[src/rtl/jk_counter_bank.sv]
// jk_counter_bank
//   WIDTH-bit register built from JK cells, Qn = (J & ~Q) | (~K & Q).
//   Works as WIDTH independent JK flip-flops, or as a modulo/saturating
//   up/down counter with parallel load. Count and load modes never touch Q
//   directly: they only choose the J/K drive of every cell.
//
// Ports
//   CLK   in   1      clock, rising edge
//   RST   in   1      synchronous reset, active-high (Q <= RESET_VAL, WRAP <= 0)
//   EN    in   1      clock enable, 0 holds Q and WRAP
//   MODE  in   2      00 JK, 01 count up, 10 count down, 11 parallel load
//   J     in   WIDTH  per-bit J (MODE 00)
//   K     in   WIDTH  per-bit K (MODE 00)
//   D     in   WIDTH  load data (MODE 11)
//   Q     out  WIDTH  register state
//   TC    out  1      terminal count, combinational
//   WRAP  out  1      sticky wrap flag, cleared by reset or load
module jk_counter_bank #(
  parameter int WIDTH     = 4,
  parameter int MAX       = 2**WIDTH - 1,
  parameter int SATURATE  = 0,
  parameter int RESET_VAL = 0
) (
  input  logic             CLK,
  input  logic             RST,
  input  logic             EN,
  input  logic [1:0]       MODE,
  input  logic [WIDTH-1:0] J,
  input  logic [WIDTH-1:0] K,
  input  logic [WIDTH-1:0] D,
  output logic [WIDTH-1:0] Q,
  output logic             TC,
  output logic             WRAP
);

  typedef enum logic [1:0] {
    MODE_JK   = 2'b00,
    MODE_UP   = 2'b01,
    MODE_DOWN = 2'b10,
    MODE_LOAD = 2'b11
  } mode_e;

  localparam logic [WIDTH-1:0] MAX_V = WIDTH'(MAX);
  localparam logic [WIDTH-1:0] RST_V = WIDTH'(RESET_VAL);
  localparam logic [WIDTH-1:0] ONE   = WIDTH'(1);

  logic [WIDTH-1:0] target;
  logic [WIDTH-1:0] j_cell;
  logic [WIDTH-1:0] k_cell;
  logic [WIDTH-1:0] q_next;
  logic             at_max;
  logic             at_zero;
  logic             wrap_evt;

  assign at_max  = (Q >= MAX_V);
  assign at_zero = (Q == '0);

  // In count modes the desired next value is turned into a toggle mask
  // (bits that differ from Q); J=K=mask then toggles exactly those cells.
  always_comb begin
    target   = Q;
    wrap_evt = 1'b0;
    j_cell   = J;
    k_cell   = K;
    case (MODE)
      MODE_UP: begin
        if (!at_max) begin
          target = Q + ONE;
        end else if (SATURATE != 0) begin
          target = MAX_V;
        end else begin
          target   = '0;
          wrap_evt = 1'b1;
        end
        j_cell = Q ^ target;
        k_cell = Q ^ target;
      end
      MODE_DOWN: begin
        // Values above MAX (reachable via JK or load) snap back to MAX.
        if (Q > MAX_V) begin
          target = MAX_V;
        end else if (!at_zero) begin
          target = Q - ONE;
        end else if (SATURATE != 0) begin
          target = '0;
        end else begin
          target   = MAX_V;
          wrap_evt = 1'b1;
        end
        j_cell = Q ^ target;
        k_cell = Q ^ target;
      end
      MODE_LOAD: begin
        j_cell = D;
        k_cell = ~D;
      end
      default: begin
      end
    endcase
    q_next = (j_cell & ~Q) | (~k_cell & Q);
  end

  always_ff @(posedge CLK) begin
    if (RST) begin
      Q    <= RST_V;
      WRAP <= 1'b0;
    end else if (EN) begin
      Q <= q_next;
      if (MODE == MODE_LOAD) begin
        WRAP <= 1'b0;
      end else if (wrap_evt) begin
        WRAP <= 1'b1;
      end
    end
  end

  assign TC = EN & ~RST & (((MODE == MODE_UP) & at_max) | ((MODE == MODE_DOWN) & at_zero));

endmodule

[config.mk]
export PLATFORM = ihp-sg13g2
export DESIGN_NAME = jk_counter_bank
export DESIGN_NICKNAME = d
export VERILOG_FILES = /design/src/rtl/jk_counter_bank.sv
export SDC_FILE = /design/constraint.sdc
export NUM_CORES = 1
export LEC_CHECK = 0
export ABC_AREA = 1
export BUFFER_PORTS_ARGS = -buffer_cell sg13g2_buf_1
export CAP_MARGIN = 25
export CORE_AREA = 20 20 83 86
export CTS_BUF_LIST = sg13g2_buf_2
export CTS_CLUSTER_DIAMETER = 80
export CTS_CLUSTER_SIZE = 4
export DETAILED_ROUTE_END_ITERATION = 10
export DIE_AREA = 0 0 103 106
export HOLD_SLACK_MARGIN = 0.03
export PLACE_DENSITY = 0.43
export SLEW_MARGIN = 5
export SYNTH_ARGS = -nofsm -noshare
export SYNTH_HDL_FRONTEND = slang
export SYNTH_SLANG_ARGS = --single-unit
[constraint.sdc]
create_clock -name CLK -period 1.1 [get_ports CLK]
set_input_delay 0.22 -clock CLK [delete_from_list [all_inputs] [get_ports CLK]]
set_output_delay 0.22 -clock CLK [all_outputs]
set_load 0.005 [all_outputs]
==> results of run 1 <==
-- timing repair --
item	CTS	global route
setup buffers	2	1
endpoints found under the setup margin	1	1
pin swaps	1	0
resized for setup	1	0
-- cell type report --
cell class,instances,area [um2],share of cell area (%)
clock inverter,1,5.44,0.512
inverter,8,43.5,4.10
tie,5,36.3,3.41
timing repair buffer,31,232,21.8
sequential,5,247,23.2
clock buffer,3,27.2,2.56
multi-input combinational,54,472,44.4
-- cell usage after synthesis --
cell	instances
a21oi_1	7
a22oi_1	4
buf_8	1
dfrbpq_1	5
inv_1	8
nand2_1	13
nand2_2	1
nand2b_1	6
nand3_1	7
nand3b_1	1
nand4_1	2
nor2_1	7
nor2_2	1
nor2b_1	2
nor3_1	3
tiehi	1
-- metrics by stage --
stage | cells | hold WS [ns] | util [%] | worst slack [ns]
floorplan | 73 | 0.273 | - | 0.216
global placement | 100 | 0.295 | 26.7 | 0.0376
detailed placement | 100 | 0.297 | 26.7 | 0.0284
CTS | 106 | 0.297 | 28.0 | 0.0000843
global route | 107 | 0.300 | 28.2 | -0.0934
finish | 107 | 0.286 | 28.2 | 0.0288
-- logic make-up (layout without fill, tap and decap cells) --
group,after synthesis,count (layout),share of synthesized area [%]
flops,5,5,31.0
buf+inv,9,43,8.49
compound gates,11,11,13.5
simple gates,43,43,46.1
other cells,1,5,0.918
-- power by group through the flow --
stage | logic (uW) | registers, uW | clock network (uW)
after floorplan | 51.2 | 273 | 0
after detailed placement | 90.6 | 274 | 0
after global routing | 108 | 272 | 126
after global placement | 89.9 | 274 | 0
final | 91.3 | 271 | 108
after CTS | 92.2 | 271 | 114
-- how the worst max path moves through the flow --
stage | start | to | slack (ns) | depth (start not counted)
floorplan | Q[0]$_SDFFE_PP0P_ | TC | 0.22 | 5
global placement | MODE[1] | TC | 0.04 | 5
detailed placement | MODE[1] | TC | 0.03 | 5
CTS | Q[0]$_SDFFE_PP0P_ | TC | 0.00008 | 6
global route | Q[0]$_SDFFE_PP0P_ | TC | -0.09 | 6
finish | Q[0]$_SDFFE_PP0P_ | TC | 0.03 | 6
-- state kept, by name (all words and copies together) (netlist names) --
name	count
Q	4
WRAP	1
-- per-layer routing --
layer	global-route usage [%]	vias to the layer above	wire length (um)	part of all wire [%]
Metal2	8.05	193	1320	62
Metal3	4.58	0	807	38
Metal1	-	302	-	-
Metal5	0	-	0	0
Metal4	0	0	0	0
-- cell usage in the layout (no fill, tap or decap) --
| cell type | n |
|---|---|
| a21oi_1 | 7 |
| a22oi_1 | 4 |
| buf_1 | 30 |
| buf_2 | 3 |
| buf_4 | 1 |
| dfrbpq_1 | 4 |
| dfrbpq_2 | 1 |
| inv_1 | 9 |
| nand2_1 | 13 |
| nand2_2 | 1 |
| nand2b_1 | 6 |
| nand3_1 | 7 |
| nand3b_1 | 1 |
| nand4_1 | 2 |
| nor2_1 | 7 |
| nor2_2 | 1 |
| nor2b_1 | 2 |
| nor3_1 | 3 |
| tiehi | 5 |
-- worst register-to-register path, stage by stage, from the launching register on --
cell,delay [ns]
dfrbpq_2,0.19
nor2_1,0.07
nand4_1,0.13
buf_1,0.09
buf_1,0.07
nand3_1,0.04
nand2_1,0.05
nand2_1,0.04
a21oi_1,0.05
==> impl_metrics.yaml, run 1 <==
min_path:
  hp-class: "in -> reg"
  whs_endpoint: "Q[3]$_SDFFE_PP0P_"
  min_path_cells: 2
  hp-start: "RST"
setup_path:
  rr_worst_depth: 8
  worstSetupEndpointType: "output port"
  critPathMaxStageDelay_ns: 0.20
  rr_startpoint: "Q[0]$_SDFFE_PP0P_"
  cp_cell_sequence: "nand2_2 -> nor2_2 -> nand3_1 -> nand3b_1 -> a21oi_1 -> buf_1"
  cp_top_family: "simple AND/OR/NAND/NOR gates"
  cp.buffers_inverters: 1
  start_kind: "register"
  r2r_slack_ns: 0.24
  arrival_ns: 0.85
  critPathMaxFanout: 3
  critPathSlowestCell: "dfrbpq_2"
  worstSetupPathType: "reg -> out"
  worstPathRequired_ns: 0.88
  r2r_end: "Q[3]$_SDFFE_PP0P_"
cts:
  cts.path.max_buffers: 2
  holdBufCountCts: 0
  cts_made_buffers: 3
  cts_sinks: 5
  cts_tree: "built"
  path_clk_slew_ns: 0.04
  cts_root_buffer: "buf_2"
  clkLatencyLatePin_ns: 0.15
  htree_levels: 1
global_route:
  grt_pass1_vias: 545
  antenna_found_initial: 0
  grt_max_degree: 9
  track_usage_pct: 3.02
  grt_pass1_wl_um: 3400
  grt.overflow.total: 0
timing:
  skew_ns: 0.00277
  drv_fanout: 0
  drv_slew: 0
  setup_viol: 0
  finalSetupTns_ns: 0
  hold_viol_final: 0
  worst_pin_slew_ns: 0.166
  relSlewSlack_pct: 93.4
  timing.fmax_ghz: 0.933
  final.period_utilization_pct: 97.4
  finalCriticalPeriod_ns: 1.07
  rsz0062_at_grt: "true"
floorplan:
  pin_count: 23
  die_y_um: 106
  taps: 0
  core.rowCount: 16
  coreArea_um2: 3770
  dieArea_um2: 10900
  start_util_pct: 21.0
  die_w_um: 103
final_layout:
  final_area_um2: 1060
  area_delta_synth_final_pct: 34.4
  drive_gt1_share_pct: 6.54
  fill_cells: 286
  diodes: 0
  fin_nets: 125
yosys:
  netlist.area_leader.share_pct: 31.0
  synth-seq-area-share_pct: 31.0
  yosys_warnings: 1
  avgSynthCellArea_um2: 11.5
  synthCells: 69
  synth_cell_type_count: 16
  synth.largest_area_cell: "dfrbpq_1"
  yosys-top-cells-area: "dfrbpq_1, nand2_1, a21oi_1"
  synth-seq-cells: 5
  syn-cell-area_um2: 791
place:
  dpl.hpwl_um: 1800
  portBuffers: 22
  place_congestion: 0.476
  postPlaceCellArea_um2: 1010
power_and_ir_drop:
  p_sw_share_pct: 23.1
  power_density_nw_per_um2: 442
  pwr-share-clk_pct: 22.9
  pwr-share-comb_pct: 19.4
  seqPwrFrac_pct: 57.7
  internal_power_uw: 362
  p_leak_uw: 0.168
  vdd_ir_drop_max_mv: 4.62
  p_sw_uw: 109
  power_uw: 470
routing:
  detail_route.vias_per_cell: 4.63
  drc: 0
  routedWlPerCell_um: 19.9
  drt_iter0_markers: 25
  wirelength_um: 2130
  drt_pass1_iterations: 2
  vias: 495
  ant_nets: 0
run_status:
  outcome: "completed"
run:
  maxCapViolCount: 0
Note: power is estimated with default switching activity, not from simulation.
==> inputs of run 2 (changes only) <==
ABC_AREA = default   (was 1)
==> run 2 against run 1 <==
Setup slack got worse by 0.027 ns. Area after synthesis rose by 1.8%. Combinational power increased by 26%. Clock-buffer cell count stayed put. First-iteration DRC count fell by 4.0%. Via count up 20%. Non-clock buffer count is 12 higher. Maximum frequency shrank 2.4%. Hold slack improved by 0.0065 ns. Clock power is essentially flat. Largest cell class unchanged.
==> impl_metrics.yaml, run 2 <==
cts:
  cts_root_buffer: "buf_2"
  cts_sinks: 5
  clkLatencyLatePin_ns: 0.14
  cts.path.max_buffers: 2
  cts_made_buffers: 3
  htree_levels: 1
  path_clk_slew_ns: 0.04
  cts_tree: "built"
place:
  postPlaceCellArea_um2: 1110
  dp_slack_ns: 0.00982
  dpl.hpwl_um: 1980
  place_congestion: 0.501
  portBuffers: 22
setup_path:
  worstSetupPathType: "reg -> out"
  worstPathRequired_ns: 0.88
  arrival_ns: 0.88
  rr_startpoint: "Q[0]$_SDFFE_PP0P_"
  worstSetupEndpointType: "output port"
  critPathMaxFanout: 3
  start_kind: "register"
  rr_worst_depth: 6
  r2r_slack_ns: 0.08
  r2r_end: "Q[2]$_SDFFE_PP0P_"
floorplan:
  taps: 0
  die_w_um: 103
  die_y_um: 106
  start_util_pct: 21.3
  coreArea_um2: 3770
  pin_count: 23
  core.rowCount: 16
  dieArea_um2: 10900
routing:
  drt_iter0_markers: 24
  detail_route.vias_per_cell: 5.09
  routed.top_layer: "Metal4"
  ant_nets: 0
  metal2Wirelength_um: 1150
  drc: 0
  wl_metal4_um: 18
  metal3_length_um: 1170
  vias: 596
  routedWlPerCell_um: 20.0
  wirelength_um: 2340
  drt_pass1_iterations: 4
min_path:
  hp-class: "in -> reg"
  hp-start: "RST"
  whs_endpoint: "Q[1]$_SDFFE_PP0P_"
  min_path_cells: 2
run_status:
  outcome: "completed"
yosys:
  yosys-top-cells-area: "dfrbpq_1, inv_1, a221oi_1"
  yosys_warnings: 1
  yosysMostFrequentCell: "inv_1"
  synthCells: 67
  syn-cell-area_um2: 806
  synth-seq-area-share_pct: 30.4
  synth-seq-cells: 5
  synth_top_cells_by_count: "inv_1, a21oi_1, nor2_1, a22oi_1, dfrbpq_1"
  synth_ff_type: "dfrbpq_1"
  netlist.area_leader.share_pct: 30.4
  synth_cell_type_count: 21
  synth.largest_area_cell: "dfrbpq_1"
  avgSynthCellArea_um2: 12.0
global_route:
  track_usage_pct: 3.40
  grt.overflow.total: 0
  grt_pass1_vias: 673
  antenna_found_initial: 0
  grt_max_degree: 9
  grt_pass1_wl_um: 4020
power_and_ir_drop:
  vdd_ir_drop_max_mv: 3.02
  power_uw: 490
  power_density_nw_per_um2: 410
  p_leak_uw: 0.159
final_layout:
  finish.utilization_pct: 31.6
  area_delta_synth_final_pct: 48.2
  final_cell_mix: "buf_1, inv_1, a21oi_1, buf_2"
  largest_register_ffs: 4
  fill_cells: 286
  regMostFlops: "Q"
  final_common_cell: "buf_1"
  diodes: 0
  fin_nets: 135
  final_area_um2: 1190
  reg_top3: "Q: 4 flops, WRAP: 1 flops"
  drive_gt1_share_pct: 9.40
timing:
  drv_slew: 0
  drv_fanout: 0
  worst_pin_slew_ns: 0.149
  hold_viol_final: 0
  finalCriticalPeriod_ns: 1.10
  finalSetupTns_ns: 0
  setup_ws_ns: 0.00200
  skew_ns: 0.00251
  rsz0062_at_grt: "true"
  final.period_utilization_pct: 99.8
  relSlewSlack_pct: 94.0
  setup_viol: 0
  timing.fmax_ghz: 0.911
run:
  maxCapViolCount: 0
==> run 2: cell count changes after synthesis, sizes merged, moves of 2 or more <==
cell | previous run | this run
a221oi | 0 | 4
and2 | 0 | 2
and3 | 0 | 3
inv | 8 | 11
nand2 | 14 | 4
nand2b | 6 | 3
nand3 | 7 | 1
nor3 | 3 | 1
nor4 | 0 | 3
o21ai | 0 | 4
==> run 2: through the flow <==
| step | hold slack [ns] | instances |
|---|---|---|
| after detailed placement | 0.300 | 109 |
| after global placement | 0.300 | 109 |
| after CTS | 0.291 | 116 |
| after global routing | 0.304 | 117 |
| after floorplan | 0.273 | 71 |
| final | 0.293 | 117 |
==> run 2: cells by family after synthesis <==
logic type | count (synthesis) | share of synthesized area (%)
DFF | 5 | 30.4
and+or+nand+nor | 30 | 34.9
buffers and inverters | 12 | 8.56
other | 1 | 0.901
AOI/OAI and AO/OA | 19 | 25.2
==> run 2: worst max path at each step <==
stage                                 start           endpoint  slack, ns
after floorplan           Q[0]$_SDFFE_PP0P_                 TC       0.14
after global placement              MODE[1]                 TC       0.01
after detailed placement            MODE[1]  Q[2]$_SDFFE_PP0P_       0.01
after CTS                 Q[0]$_SDFFE_PP0P_                 TC      -0.01
after global routing      Q[0]$_SDFFE_PP0P_                 TC       -0.1
final                     Q[0]$_SDFFE_PP0P_                 TC      0.002
==> run 2: power breakdown <==
part | switching (uW) | internal (uW) | total (uW)
registers | 6.66 | 264 | 271
logic | 61.5 | 53.2 | 115
clock network | 48.3 | 56.2 | 105
total | 116 | 373 | 490
==> run 2: final cells by class <==
| type | instances | area (um2) | area share (%) |
|---|---|---|---|
| clock buffer | 3 | 27.2 | 2.28 |
| clock inverter | 1 | 5.44 | 0.456 |
| inverter | 11 | 59.9 | 5.02 |
| multi-input combinational | 49 | 499 | 41.8 |
| sequential | 5 | 249 | 20.8 |
| tie | 5 | 36.3 | 3.04 |
| timing repair buffer | 43 | 318 | 26.6 |
==> run 2: repair_timing <==
item / in CTS / in global routing
pin swaps: 5 / 4
endpoints found under the setup margin: 1 / 2
setup buffers: 4 / 1
hold buffers: 0 / 0
resized for setup: 4 / 1
==> run 2: critical path, stage by stage, from the launching register on <==
cell and delay, ns:
dfrbpq_2 0.20, nand3b_1 0.12, nor2_2 0.08, nand4_1 0.09
and2_1 0.12, nor2_2 0.05, buf_2 0.08
==> run 2: per-layer routing <==
layer,track usage [%],vias to the layer above
Metal5,0,-
Metal4,0,0
Metal3,5.86,6
Metal2,8.05,250
Metal1,-,340
==> inputs of run 3 (changes only) <==
BUFFER_PORTS_ARGS = default   (was -buffer_cell sg13g2_buf_1)
DONT_BUFFER_PORTS = 1   (was default)
PLACE_DENSITY = 0.36   (was 0.43)
==> run 3 against run 2 <==
First-iteration DRC count rose by 100%. Critical path type unchanged. Sequential power barely moved. Via count fell by 18%. Clock power rose by 6%. Final cell count fell by 33%. Critical endpoint unchanged. Highest routed layer is now Metal3.
==> impl_metrics.yaml, run 3 (synthesized netlist as in run 2, its figures left out) <==
run_status:
  outcome: "completed"
routing:
  drc: 0
  metal3_length_um: 1120
  drt_pass1_iterations: 4
  vias: 491
  wl_metal4_um: 0
  routedWlPerCell_um: 29.0
  drt_iter0_markers: 49
  wirelength_um: 2270
  metal2Wirelength_um: 1150
  detail_route.vias_per_cell: 6.29
  ant_nets: 0
timing:
  rsz0062_at_grt: "true"
  finalCriticalPeriod_ns: 1.06
  drv_slew: 0
  drv_fanout: 0
  hold_ws_ns: 0.116
  hold_viol_final: 0
  worst_pin_slew_ns: 0.150
  final.period_utilization_pct: 96.3
  setup_viol: 0
  skew_ns: 0.0124
  setup_ws_ns: 0.0407
  relSlewSlack_pct: 94.0
  timing.fmax_ghz: 0.944
min_path:
  hp-class: "in -> reg"
  min_path_cells: 1
cts:
  cts_root_buffer: "buf_2"
  cts_made_buffers: 3
  cts_setup_buffers: 0
  cts.path.max_buffers: 2
  clkLatencyLatePin_ns: 0.15
  cts_tree: "built"
  path_clk_slew_ns: 0.05
  cts_sinks: 5
  htree_levels: 1
final_layout:
  multi_input_area_um2: 499
  final_cell_mix: "inv_1, a21oi_1, tiehi, nor2_1, a22oi_1"
  diodes: 0
  drive_gt1_share_pct: 10.3
  largest_register_ffs: 4
  fin_nets: 96
  reg_top3: "Q: 4 flops, WRAP: 1 flops"
  regMostFlops: "Q"
  final_common_cell: "inv_1"
  finish.utilization_pct: 24.0
  final_cells: 78
  final_area_um2: 905
  fill_cells: 283
  regArea_um2: 249
  area_delta_synth_final_pct: 12.4
setup_path:
  worstSetupEndpointType: "output port"
  start_kind: "register"
  cp_num_cells: 4
  cp.buffers_inverters: 0
  worstSetupPathType: "reg -> out"
  cp_top_family: "simple AND/OR/NAND/NOR gates"
  arrival_ns: 0.84
  critPathSlowestCell: "dfrbpq_2"
  worstPathRequired_ns: 0.88
  critPathMaxFanout: 4
  rr_worst_depth: 4
  critPathMaxStageDelay_ns: 0.21
  cp_cell_sequence: "nor4_2 -> nand4_1 -> and2_1 -> nor2_2"
floorplan:
  die_w_um: 103
  die_y_um: 106
  core.rowCount: 16
  pin_count: 23
  start_util_pct: 21.3
  taps: 0
  dieArea_um2: 10900
  coreArea_um2: 3770
global_route:
  grt_max_degree: 17
  track_usage_pct: 3.06
  grt.overflow.total: 0
  grt_pass1_vias: 480
  grt_pass1_wl_um: 3460
  antenna_found_initial: 0
power_and_ir_drop:
  vdd_ir_drop_max_mv: 5.30
  p_leak_uw: 0.177
  power_density_nw_per_um2: 502
place:
  dp_slack_ns: 0.112
  postPlaceCellArea_um2: 855
  place_congestion: 0.527
  portBuffers: 0
  placed_cells_incl_taps: 74
run:
  maxCapViolCount: 0
==> run 3: changes by cell type in the layout (fill, tap and decap cells not counted) <==
cell and delta:
buf_1 -36, buf_2 -3
==> run 3: repair_timing <==
item	4_1_cts	5_1_grt
resized for setup	4	0
hold buffers	0	0
pin swaps	1	4
endpoints found under the setup margin	1	1
==> run 3: final timing paths <==
kind	from	endpoint	slack, ns
setup / recovery	Q[0]$_SDFFE_PP0P_	TC	0.04
hold / removal	RST	Q[1]$_SDFFE_PP0P_	0.12
setup reg to reg	Q[0]$_SDFFE_PP0P_	WRAP$_SDFFE_PP0P_	0.18
hold reg to reg	WRAP$_SDFFE_PP0P_	WRAP$_SDFFE_PP0P_	0.32
==> run 3: final cells by class <==
class / instances / area share, %
multi-input cells: 49 / 55.1
flip-flops and latches: 5 / 27.5
inverters: 11 / 6.61
tie cells: 5 / 4.01
repair buffers: 4 / 3.21
clock buffers: 3 / 3.01
clock inverters: 1 / 0.601
==> run 3: layer usage <==
layer	vias up	part of all wire, %	track usage (%)
Metal1	261	-	-
Metal2	230	51	7.22
Metal3	0	49	5.30
Metal4	0	0	0
Metal5	-	0	0
==> run 3: worst reg2reg max path, stage by stage, from the launching register on <==
cell and delay [ns]:
dfrbpq_2 0.21, nor4_2 0.17, nand4_1 0.14, and2_1 0.11
a221oi_1 0.14
==> run 3: through the flow <==
stage	power (uW)	setup TNS (ns)
after detailed placement	343	0
after CTS	457	0
after global placement	343	0
after floorplan	326	0
final	455	0
after global routing	480	-0.0426
==> run 3: report_power, final <==
| part | switching (uW) | total [uW] | internal (uW) |
|---|---|---|---|
| sequential | 8.41 | 272 | 264 |
| combinational | 40.2 | 71.7 | 31.6 |
| clock | 54.3 | 111 | 56.4 |
